### src/rtl/wb_arbiter2.sv
// wb_arbiter2 - two-master / one-slave classic Wishbone arbiter.
// Master 0 is the midgetv core, master 1 a loader/DMA/debug master.
// The grant is registered and held for the whole CYC burst of the owner.
// Optional watchdog: define WB_ARB_TIMEOUT_EN to add a stall counter with
// per-master ERR pulses and a sticky tmo_flag output.
module wb_arbiter2 #(
   parameter int ADRWIDTH               = 32,
   parameter int PRIORITY_MODE          = 0,
   parameter int DAT_ZERO_WHEN_INACTIVE = 1,
   parameter int TIMEOUT_CYCLES         = 255
) (
   input  logic                CLK_I,
   input  logic                RST_I,
   input  logic                m0_CYC_I,
   input  logic                m0_STB_I,
   input  logic                m0_WE_I,
   input  logic [3:0]          m0_SEL_I,
   input  logic [ADRWIDTH-1:0] m0_ADR_I,
   input  logic [31:0]         m0_DAT_I,
   output logic [31:0]         m0_DAT_O,
   output logic                m0_ACK_O,
   input  logic                m1_CYC_I,
   input  logic                m1_STB_I,
   input  logic                m1_WE_I,
   input  logic [3:0]          m1_SEL_I,
   input  logic [ADRWIDTH-1:0] m1_ADR_I,
   input  logic [31:0]         m1_DAT_I,
   output logic [31:0]         m1_DAT_O,
   output logic                m1_ACK_O,
   output logic                CYC_O,
   output logic                STB_O,
   output logic                WE_O,
   output logic [3:0]          SEL_O,
   output logic [ADRWIDTH-1:0] ADR_O,
   output logic [31:0]         DAT_O,
   input  logic [31:0]         DAT_I,
   input  logic                ACK_I,
   output logic [1:0]          gnt
`ifdef WB_ARB_TIMEOUT_EN
   ,
   output logic                m0_ERR_O,
   output logic                m1_ERR_O,
   output logic                tmo_flag
`endif
);

   typedef enum logic [1:0] {
      ST_IDLE = 2'd0,
      ST_G0   = 2'd1,
      ST_G1   = 2'd2
   } state_t;

   // Last counter value before the watchdog fires (counter counts completed stall cycles).
   localparam logic [15:0] TMO_LAST = 16'(TIMEOUT_CYCLES - 1);

   state_t r_state;
   state_t w_state_next;
   logic   r_last_gnt;     // 0 = m0 was granted last, 1 = m1
   logic   w_g0;
   logic   w_g1;
   logic   w_stb_mux;      // granted master's strobe before watchdog masking
   logic   w_tmo_hit;

   // Outputs are all forced quiet while reset is held, so an ACK in the reset cycle is dropped.
   assign w_g0 = RST_I && (r_state == ST_G0);
   assign w_g1 = RST_I && (r_state == ST_G1);
   assign gnt  = {w_g1, w_g0};

   // State and round-robin history register; last_gnt is updated on every entry into a grant.
   always_ff @(posedge CLK_I) begin
      if (!RST_I) begin
         r_state    <= ST_IDLE;
         r_last_gnt <= 1'b1;
      end else begin
         r_state <= w_state_next;
         if (w_state_next == ST_G0 && r_state != ST_G0) begin
            r_last_gnt <= 1'b0;
         end else if (w_state_next == ST_G1 && r_state != ST_G1) begin
            r_last_gnt <= 1'b1;
         end
      end
   end

   // Next-state: hold the grant while the owner keeps CYC, hand over directly when it drops.
   always_comb begin
      w_state_next = r_state;
      case (r_state)
         ST_IDLE: begin
            if (m0_CYC_I && m1_CYC_I) begin
               if (PRIORITY_MODE == 0) begin
                  w_state_next = ST_G0;
               end else begin
                  w_state_next = r_last_gnt ? ST_G0 : ST_G1;
               end
            end else if (m0_CYC_I) begin
               w_state_next = ST_G0;
            end else if (m1_CYC_I) begin
               w_state_next = ST_G1;
            end
         end
         ST_G0: begin
            if (!m0_CYC_I) begin
               w_state_next = m1_CYC_I ? ST_G1 : ST_IDLE;
            end
         end
         ST_G1: begin
            if (!m1_CYC_I) begin
               w_state_next = m0_CYC_I ? ST_G0 : ST_IDLE;
            end
         end
         default: w_state_next = ST_IDLE;
      endcase
   end

   // Slave-side mux: the granted master drives the slave; idle drives all zeros.
   always_comb begin
      CYC_O     = 1'b0;
      w_stb_mux = 1'b0;
      WE_O      = 1'b0;
      SEL_O     = '0;
      ADR_O     = '0;
      DAT_O     = '0;
      if (w_g0) begin
         CYC_O     = m0_CYC_I;
         w_stb_mux = m0_STB_I;
         WE_O      = m0_WE_I;
         SEL_O     = m0_SEL_I;
         ADR_O     = m0_ADR_I;
         DAT_O     = m0_DAT_I;
      end else if (w_g1) begin
         CYC_O     = m1_CYC_I;
         w_stb_mux = m1_STB_I;
         WE_O      = m1_WE_I;
         SEL_O     = m1_SEL_I;
         ADR_O     = m1_ADR_I;
         DAT_O     = m1_DAT_I;
      end
   end

   assign STB_O    = w_stb_mux && !w_tmo_hit;
   assign m0_ACK_O = ACK_I && w_g0;
   assign m1_ACK_O = ACK_I && w_g1;

   generate
      if (DAT_ZERO_WHEN_INACTIVE != 0) begin : g_dat_zero
         assign m0_DAT_O = (w_g0 && ACK_I) ? DAT_I : 32'd0;
         assign m1_DAT_O = (w_g1 && ACK_I) ? DAT_I : 32'd0;
      end else begin : g_dat_bcast
         assign m0_DAT_O = RST_I ? DAT_I : 32'd0;
         assign m1_DAT_O = RST_I ? DAT_I : 32'd0;
      end
   endgenerate

`ifdef WB_ARB_TIMEOUT_EN
   logic [15:0] r_tmo_cnt;
   logic        r_tmo_flag;

   assign w_tmo_hit = w_stb_mux && !ACK_I && (r_tmo_cnt == TMO_LAST);
   assign m0_ERR_O  = w_tmo_hit && w_g0;
   assign m1_ERR_O  = w_tmo_hit && w_g1;
   assign tmo_flag  = r_tmo_flag;

   // Watchdog: count stalled strobe cycles, restart on ACK, on grant change and after firing.
   always_ff @(posedge CLK_I) begin
      if (!RST_I) begin
         r_tmo_cnt  <= '0;
         r_tmo_flag <= 1'b0;
      end else begin
         if (r_state == ST_IDLE || w_state_next != r_state || ACK_I || w_tmo_hit) begin
            r_tmo_cnt <= '0;
         end else if (w_stb_mux) begin
            r_tmo_cnt <= r_tmo_cnt + 16'd1;
         end
         if (w_tmo_hit) begin
            r_tmo_flag <= 1'b1;
         end
      end
   end
`else
   logic w_unused_tmo;
   assign w_tmo_hit    = 1'b0;
   assign w_unused_tmo = ^TMO_LAST;
`endif

endmodule

### config.mk
export PLATFORM = asap7
export DESIGN_NAME = wb_arbiter2
export DESIGN_NICKNAME = d
export VERILOG_FILES = /design/src/rtl/wb_arbiter2.sv
export SDC_FILE = /design/constraint.sdc
export NUM_CORES = 1
export LEC_CHECK = 0
export ABC_AREA = 1
export BUFFER_PORTS_ARGS = -buffer_cell BUFx3_ASAP7_75t_R
export CAP_MARGIN = 40
export CELL_PAD_IN_SITES_DETAIL_PLACEMENT = 0
export CELL_PAD_IN_SITES_GLOBAL_PLACEMENT = 1
export CORE_MARGIN = 1.2
export CORE_UTILIZATION = 32
export CORNER = WC
export DETAILED_ROUTE_END_ITERATION = 10
export GPL_ROUTABILITY_DRIVEN = 0
export PLACE_DENSITY_LB_ADDON = 0.1
export SLEW_MARGIN = 10
export SYNTH_ARGS = -nofsm -noshare
export SYNTH_HDL_FRONTEND = slang
export SYNTH_SLANG_ARGS = --single-unit
### constraint.sdc
# times in ps, capacitances in fF
create_clock -name CLK_I -period 560 [get_ports CLK_I]
set_input_delay 168 -clock CLK_I [delete_from_list [all_inputs] [get_ports CLK_I]]
set_output_delay 168 -clock CLK_I [all_outputs]
set_load 2 [all_outputs]
==> flow_summary_export.csv, run 1 <==
group,metric,value,unit
run_status,status,"finished with violations",
run_status,violations,"setup timing",
cells_and_area,regMostFlops,"r_state",
sta,period_share,100,%
clock_network,cts_tree,"done",
clock_network,htree_levels,1,
cells_and_area,top_regs,"r_state: 2 flops",
logic_synthesis,ys_seq_area_share,1.07,%
logic_synthesis,synth_top_area_share,41.1,%
sta,finalSetupViolCount,4,
flow_run,cap_violations,0,
clock_network,root_buffer,"BUFx4",
placement,io_buffers,315,
drt,vias,4688,
drt,dr_wl_m3,670,um
drt,postRouteAntennaNets,0,
floorplanning,die-area,239,um^2
sta,hold_viol,0,
global_route,grt_pass1_vias,4894,
floorplanning,start_util,33.1,%
logic_synthesis,netlist_area,54.6,um^2
clock_network,clkSinkCount,2,
setup_path,crit_chain,"INVx6 -> NOR2x2 -> BUFx10 -> NAND3x1 -> NAND2x2 -> BUFx3",
pwr,ir_drop,456,uV
floorplanning,num_rows,47,
pwr,combPwrFrac,87.1,%
sta,setup_ws,-2.10,ps
sta,period_needed,562,ps
setup_path,critPathKind,"flop to output port",
sta,max_freq,1780,MHz
sta,hold_slack,154,ps
logic_synthesis,synth_fa_ha_area_share,0,%
drt,drt_iter0_markers,80,
sta,drv_slew,0,
logic_synthesis,synth_xor_area_share,0,%
setup_path,crit_path_top_delay_cell,"DFFHQNx2",
drt,wl,1.73,mm
cells_and_area,final_nets,873,
clock_network,cts_buffer_depth,2,
logic_synthesis,synthSimpleGateAreaFrac,81.2,%
logic_synthesis,netlist_instances,375,
sta,fin_setup_tns,-5.68,ps
setup_path,critPathArrivalTime,394,ps
drt,first_pass_iters,4,
cells_and_area,drive_above_1_share,67.3,%
drt,m4_length,280,um
pwr,seqPwrFrac,3.9,%
setup_path,worst_path_largest_cell_delay,114,ps
drt,drc_errors,0,
clock_network,numCtsBuffers,3,
cells_and_area,final_common_cell,"BUFx3",
sta,tightestPinTransition,125,ps
cells_and_area,largest_register_ffs,2,
logic_synthesis,syn_nets,552,
pwr,leakage,1370,nW
sta,rsz0062_at_grt,"true",
global_route,grt_remaining_overflow,0,
pwr,powerDensity,1170,nW/um^2
setup_path,path_max_fanout,21,
logic_synthesis,ys_ff_latch,2,
global_route,grt_pass1_wl,2.55,mm
pwr,switchingPower,0.0477,mW
logic_synthesis,synth_comb_area_leader,"simple AND/OR/NAND/NOR gates",
global_route,grt_max_degree,43,
placement,hpwl,1.47,mm
clock_network,clk_pin_slew_worst_paths,14,ps
global_route,track_usage,8.22,%
placement,dp.cells,771,
floorplanning,fp.dieH,15.5,um
hold_path,min_path_type,"input port to flop",
cells_and_area,syn_to_final_growth,60.7,%
sta,finClkSkew,0.765,ps
sta,relSlewSlack,60.9,%
cells_and_area,n_antenna_cell,0,
drt,wire_per_inst,2.19,um
cells_and_area,finalNonFillerCells,788,
logic_synthesis,ys_top_cells_by_area,"NAND3x1, NOR3x1, NAND2x2",
drt,m2_length,523,um
pwr,power.share.clock,9.0,%
setup_path,startpoint_type,"flop",
cells_and_area,mostFrequentLayoutCells,"BUFx3, NAND3x1, NAND2x2, NOR3x1, INVx1",
logic_synthesis,yosysTopAreaCell,"NAND3x1",
logic_synthesis,synth_warnings,1,
floorplanning,coreArea,165,um^2
setup_path,end_kind,"output port",
drt,via_per_inst,5.95,
clock_network,clk_latency,62,ps
logic_synthesis,synth.distinct_cells,21,
floorplanning,die_w,15.5,um
logic_synthesis,syn_avg_cell_area,0.146,um^2
floorplanning,io_pins,316,
setup_path,required,392,ps
logic_synthesis,synth_compound_gate_area_share,0.560,%
pwr,p_sw_share,46.3,%
pwr,p_int,0.0540,mW
critical path: cells and delay by family (launching register included):
kind | cells | cell delay, ps
flip-flops | 1 | 114
buffers and inverters | 3 | 119
AND/OR/NAND/NOR | 3 | 88
final timing paths:
check / cells after the start / to / slack [ps] / startpoint
min: 3 / r_state[1] / 154 / m0_CYC_I
max reg2reg: 3 / r_state[1] / 255 / r_state[1]
max: 6 / ADR_O[15] / -2 / r_state[0]
min reg2reg: 2 / r_state[0] / 161 / r_state[1]
cell usage after synthesis:
cell	number
AND2x2	3
AO21x1	1
BUFx12f	16
BUFx2	6
BUFx3	8
BUFx4f	2
BUFx5	7
BUFx6f	8
DFFHQNx1	2
INVx1	36
INVx6	1
INVx8	1
NAND2x1	2
NAND2x2	69
NAND3x1	140
NAND3x2	2
NOR2x1	3
NOR2x2	2
NOR3x1	64
OA21x2	1
OAI21x1	1
kinds of logic after synthesis:
group,count (synthesis)
and+or+nand+nor,285
buffers and inverters,85
AOI/OAI and AO/OA,3
DFF,2
per-stage QoR:
step / total power [mW] / area, um^2 / worst slack, ps / utilization, %
detailed placement: 0.0855 / 81.5 / 7.56 / 49.3
floorplan: 0.0529 / 54.6 / 20.8 / -
global route: 0.107 / 87.8 / -9.16 / 53.1
global placement: 0.0848 / 81.5 / 10.9 / 49.3
finish: 0.103 / 87.8 / -2.10 / 53.1
CTS: 0.0959 / 82.3 / -5.32 / 49.8
power groups by stage:
stage / registers [mW] / clock network (mW) / logic, mW
5_1_grt: 0.00408 / 0.00967 / 0.0935
4_1_cts: 0.00409 / 0.00936 / 0.0825
6_report: 0.00406 / 0.00927 / 0.0897
2_1_floorplan: 0.00377 / 0 / 0.0491
3_3_place_gp: 0.00410 / 0 / 0.0807
3_5_place_dp: 0.00410 / 0 / 0.0814
what timing repair did:
action,CTS,global route
setup buffers,0,9
pin swaps,0,3
gates resized for setup,19,53
hold endpoints to repair,0,0
hold buffers,0,0
endpoints found under the setup margin,113,113
cloned,0,5
layer usage:
| layer | global-route usage (%) | share of wire (%) | up-vias |
|---|---|---|---|
| M5 | 7.22 | 15 | 2 |
| M2 | 14.6 | 30 | 2259 |
| M1 | - | - | 1867 |
| M3 | 13.2 | 39 | 385 |
| M6 | 0 | 0 | 0 |
| M4 | 6.32 | 16 | 175 |
| M7 | 0 | 0 | - |
cell type report:
| cell class | count | area (um^2) |
|---|---|---|
| fill | 877 | 77.4 |
| multi-input combinational | 288 | 47.2 |
| timing repair buffer | 363 | 35.1 |
| tap | 94 | 2.74 |
| inverter | 38 | 1.88 |
| sequential | 2 | 0.612 |
| clock buffer | 3 | 0.306 |
Note: power is estimated with default switching activity, not from simulation.
==> inputs of run 2 (changes only) <==
--- a/config.mk
+++ b/config.mk
@@ -10,6 +10,7 @@
 export CAP_MARGIN = 40
 export CELL_PAD_IN_SITES_DETAIL_PLACEMENT = 0
 export CELL_PAD_IN_SITES_GLOBAL_PLACEMENT = 1
+export CORE_ASPECT_RATIO = 1.1
 export CORE_MARGIN = 1.2
 export CORE_UTILIZATION = 32
 export CORNER = WC
==> run 2 against run 1 <==
The run still ends with setup timing unresolved. Critical path depth fell by 1. Wire length down 3.8%. Clock power shrank 0.9%. Clock skew up 0.082 ps. Non-clock buffer count decreased by 22. Die area hardly changed. Sequential power down 1%. Register-to-register slack improved by 2 ps. First-iteration DRC count is 57% higher. Critical endpoint is now SEL_O[0].
==> flow_summary_export.csv, run 2 (synthesized netlist as in run 1, its figures left out) <==
group,metric,value,unit
sta,fin_setup_tns,-125,ps
drt,postRouteAntennaNets,0,
clock_network,root_buffer,"BUFx4",
sta,rsz0062_at_grt,"true",
cells_and_area,drive_above_1_share,64.1,%
drt,wl,1.66,mm
global_route,grt_max_degree,36,
cells_and_area,top_regs,"r_state: 2 flops",
cells_and_area,syn_to_final_growth,52.0,%
floorplanning,io_pins,316,
floorplanning,coreArea,167,um^2
setup_path,rrSetupSlack,257,ps
placement,hpwl,1.44,mm
clock_network,cts_setup_buffers,0,
cells_and_area,final_nets,851,
sta,period_share,103,%
clock_network,clk_latency,62,ps
run_status,violations,"setup timing",
setup_path,end_kind,"output port",
cells_and_area,largest_register_ffs,2,
setup_path,required,392,ps
global_route,grt_pass1_vias,4898,
sta,tightestPinTransition,136,ps
clock_network,clkSinkCount,2,
drt,drt_iter0_markers,126,
clock_network,htree_levels,1,
floorplanning,num_rows,50,
clock_network,clk_pin_slew_worst_paths,13,ps
floorplanning,die_w,14.9,um
setup_path,critPathArrivalTime,408,ps
setup_path,critPathKind,"input port to output port",
sta,hold_viol,0,
pwr,powerDensity,1150,nW/um^2
clock_network,cts_buffer_depth,2,
drt,first_pass_iters,3,
setup_path,worst_path_largest_cell_delay,64,ps
floorplanning,start_util,32.7,%
clock_network,cts_tree,"done",
global_route,track_usage,8.23,%
hold_path,min_path_type,"input port to flop",
cells_and_area,n_antenna_cell,0,
sta,relSlewSlack,57.6,%
floorplanning,die-area,239,um^2
run_status,status,"finished with violations",
sta,hold_slack,155,ps
pwr,ir_drop,330,uV
cells_and_area,final_common_cell,"BUFx3",
drt,m2_length,497,um
drt,wire_per_inst,2.16,um
cells_and_area,nFillCells,920,
sta,drv_slew,0,
drt,via_per_inst,5.94,
pwr,leakage,1270,nW
global_route,grt_remaining_overflow,0,
sta,setup_ws,-16.5,ps
global_route,grt_pass1_wl,2.55,mm
setup_path,startpoint_type,"input port",
setup_path,crit_chain,"BUFx10 -> BUFx8 -> NAND3x1 -> NAND2x2 -> BUFx3",
setup_path,critical-path-top-delay-family,"buffers and inverters",
clock_network,numCtsBuffers,3,
cells_and_area,regMostFlops,"r_state",
sta,finalSetupViolCount,22,
cells_and_area,mostFrequentLayoutCells,"BUFx3, NAND3x1, NAND2x2, NOR3x1, INVx1",
drt,m4_length,267,um
drt,drc_errors,0,
floorplanning,fp.dieH,16.1,um
setup_path,crit_path_top_delay_cell,"BUFx8",
sta,finClkSkew,0.847,ps
setup_path,path_max_fanout,33,
drt,dr_wl_m3,676,um
flow_run,cap_violations,0,
sta,period_needed,576,ps
placement,io_buffers,315,
sta,max_freq,1730,MHz
setup_path,worst-path-buf-inv,3,
drt,vias,4588,
-- run 2: per-stage QoR --
step                utilization, %  std cells  cell area [um^2]  setup slack [ps]  total power [mW]
finish                        49.7        772              83.0             -16.5            0.0954
floorplan                        -        375              54.6              20.8            0.0529
global placement              48.2        768              80.5             0.232            0.0832
global route                  49.7        772              83.0             -11.7            0.0995
CTS                           48.7        771              81.4             -3.65            0.0942
detailed placement            48.2        768              80.5             -2.94            0.0839
-- run 2: what timing repair did --
action / CTS / global route
gates resized for setup: 18 / 21
pin swaps: 0 / 0
hold buffers: 0 / 0
cloned: 0 / 1
setup endpoints to repair: 119 / 125
-- run 2: power by group --
group / total [mW] / switching [mW] / leakage [nW] / internal [mW]
clock network: 0.00919 / 0.00176 / 4.95 / 0.00743
registers: 0.00401 / 0.000446 / 6.07 / 0.00356
logic: 0.0822 / 0.0426 / 1260 / 0.0383
total: 0.0954 / 0.0448 / 1270 / 0.0493
-- run 2: cell type report --
| type | count | area, um^2 | share of cell area (%) |
|---|---|---|---|
| sequential | 2 | 0.598 | 0.720 |
| tap | 100 | 2.92 | 3.51 |
| multi-input combinational | 288 | 45.4 | 54.7 |
| inverter | 38 | 1.88 | 2.26 |
| timing repair buffer | 341 | 31.9 | 38.4 |
| clock buffer | 3 | 0.306 | 0.369 |
-- run 2: routing by layer --
layer  GRT usage (%)  up-vias
M7                 0        -
M6                 0        6
M5              5.72        6
M4              6.66      178
M3              14.3      361
M2              14.4     2201
M1                 -     1836
-- run 2: tightest hold or removal path: stages --
cell	delay [ps]
BUFx3	19
NOR2x1	13
OA21x2	35
-- run 2: path summary, 6_finish.rpt --
kind,from,to,depth (start not counted)
worst max register to register,r_state[0],r_state[1],4
worst min-delay path,m0_CYC_I,r_state[1],3
worst min register to register,r_state[1],r_state[1],3
worst max-delay path,RST_I,SEL_O[0],5
==> inputs of run 3 (changes only) <==
--- a/config.mk
+++ b/config.mk
@@ -16,7 +16,9 @@
 export CORNER = WC
 export DETAILED_ROUTE_END_ITERATION = 10
 export GPL_ROUTABILITY_DRIVEN = 0
+export MAX_ROUTING_LAYER = M5
 export PLACE_DENSITY_LB_ADDON = 0.1
+export RECOVER_POWER = 100
 export SLEW_MARGIN = 10
 export SYNTH_ARGS = -nofsm -noshare
 export SYNTH_HDL_FRONTEND = slang
==> run 3 against run 2 <==
The run still ends with setup timing unresolved. Combinational power up 1%. Hold slack worse by 0.46 ps. Clock skew about the same. Cell count grew 0.26%. Clock power increased by 1%. Power increased by 1.1%. Die area did not move. Register-to-register slack got worse by 2 ps. Sequential power is essentially flat. Sequential share of layout area about the same. Wire length fell by 0.18%. Critical endpoint is now DAT_O[26]. Largest power group unchanged.
==> flow_summary_export.csv, run 3 (synthesized netlist as in run 1, its figures left out) <==
group,metric,value,unit
run_status,status,"finished with violations",
run_status,violations,"setup timing",
cells_and_area,finalNonFillerCells,774,
floorplanning,die-area,239,um^2
drt,drc_errors,0,
setup_path,path_max_fanout,33,
drt,wire_per_inst,2.15,um
setup_path,rr_worst_depth,4,
pwr,leakage,1270,nW
sta,relSlewSlack,61.3,%
placement,place_area,80.8,um^2
clock_network,clkSinkCount,2,
floorplanning,io_pins,316,
sta,period_share,103,%
setup_path,rrSetupSlack,255,ps
hold_path,min_path_type,"input port to flop",
pwr,powerDensity,1150,nW/um^2
sta,hold_viol,0,
sta,tightestPinTransition,124,ps
floorplanning,start_util,32.7,%
cells_and_area,nFillCells,876,
sta,max_freq,1740,MHz
drt,vias,4616,
hold_path,holdPathStages,3,
pwr,power,0.0964,mW
hold_path,worstHoldStart,"m0_CYC_I",
cells_and_area,final_nets,853,
cells_and_area,fin_area,83.9,um^2
clock_network,htree_levels,1,
cells_and_area,utilization,50.3,%
cells_and_area,regMostFlops,"r_state",
setup_path,end_kind,"output port",
placement,io_buffers,315,
clock_network,root_buffer,"BUFx4",
sta,fin_setup_tns,-191,ps
drt,drt_iter0_markers,91,
cells_and_area,largest_register_ffs,2,
setup_path,critPathArrivalTime,406,ps
setup_path,startpoint_type,"flop",
sta,rsz0062_at_grt,"true",
clock_network,cts_tree,"done",
clock_network,cts_buffer_depth,2,
clock_network,ctsHoldBuffers,0,
sta,setup_ws,-14.2,ps
sta,period_needed,574,ps
global_route,track_usage,10.7,%
clock_network,clk_pin_slew_worst_paths,14,ps
placement,hpwl,1.45,mm
setup_path,critPathKind,"flop to output port",
drt,postRouteAntennaNets,0,
clock_network,numCtsBuffers,3,
sta,finalSetupViolCount,28,
floorplanning,fp.dieH,16.1,um
setup_path,timing.rr.end,"r_state[1]",
floorplanning,die_w,14.9,um
sta,drv_slew,0,
setup_path,required,392,ps
global_route,grt_remaining_overflow,0,
floorplanning,num_rows,50,
flow_run,cap_violations,0,
sta,finClkSkew,0.811,ps
drt,wl,1.66,mm
global_route,grt_max_degree,36,
cells_and_area,top_regs,"r_state: 2 flops",
global_route,grt_pass1_wl,2.54,mm
setup_path,r2r_start,"r_state[0]",
cells_and_area,drive_above_1_share,65.3,%
clock_network,clk_latency,62,ps
placement,dp.cells,771,
hold_path,min_to,"r_state[1]",
cells_and_area,n_antenna_cell,0,
sta,hold_slack,155,ps
drt,via_per_inst,5.96,
cells_and_area,mostFrequentLayoutCells,"BUFx3, NAND3x1, NAND2x2, NOR3x1, INVx1",
pwr,ir_drop,277,uV
drt,first_pass_iters,4,
placement,place_ws,-10.9,ps
cells_and_area,syn_to_final_growth,53.6,%
floorplanning,coreArea,167,um^2
cells_and_area,final_common_cell,"BUFx3",
global_route,grt_pass1_vias,4792,
[run 3: changes by cell type in the layout (fill, tap and decap cells not counted), moves of 2 or more]
cell,previous run,this run
NAND3x1,134,127
BUFx12f,6,4
NAND3x2,8,15
BUFx3,315,317
BUFx6f,5,9
[run 3: metal layers]
| layer | wire (um) | track usage, % |
|---|---|---|
| M4 | 252 | 6.12 |
| M3 | 674 | 14.5 |
| M2 | 512 | 14.8 |
| M7 | 0 | - |
| M5 | 222 | 5.62 |
| M6 | 0 | - |
[run 3: worst max path at each step]
stage	start	end	slack [ps]	cells past startpoint
2_1_floorplan	RST_I	gnt[1]	21	5
3_3_place_gp	RST_I	ADR_O[17]	-7	5
3_5_place_dp	RST_I	ADR_O[8]	-11	5
4_1_cts	r_state[0]	ADR_O[4]	-6	6
5_1_grt	r_state[1]	ADR_O[6]	-23	6
6_report	r_state[1]	DAT_O[26]	-14	6
[run 3: what timing repair did]
| item | 4_1_cts | 5_1_grt |
|---|---|---|
| setup buffers | 0 | 0 |
| setup endpoints to repair | 116 | 111 |
| gates resized for setup | 14 | 34 |
[run 3: power by group]
part           switching (mW)  internal [mW]
Sequential           0.000439        0.00356
Clock                 0.00184        0.00743
Combinational          0.0436         0.0383
Total                  0.0458         0.0493
[run 3: cell type report]
| class | count | area (um^2) | area share, % |
|---|---|---|---|
| Clock buffer | 3 | 0.306 | 0.365 |
| Inverter | 38 | 1.88 | 2.24 |
| Multi-Input combinational cell | 288 | 46.4 | 55.2 |
| Sequential cell | 2 | 0.598 | 0.712 |
| Tap cell | 100 | 2.92 | 3.47 |
| Timing Repair Buffer | 343 | 31.9 | 38.0 |
[run 3: critical path: stages, from the launching register on]
cell      delay (ps)
DFFHQNx2         119
INVx8             24
NOR2x2            27
BUFx12f           48
NAND3x1           51
NAND2x2           17
BUFx3             31
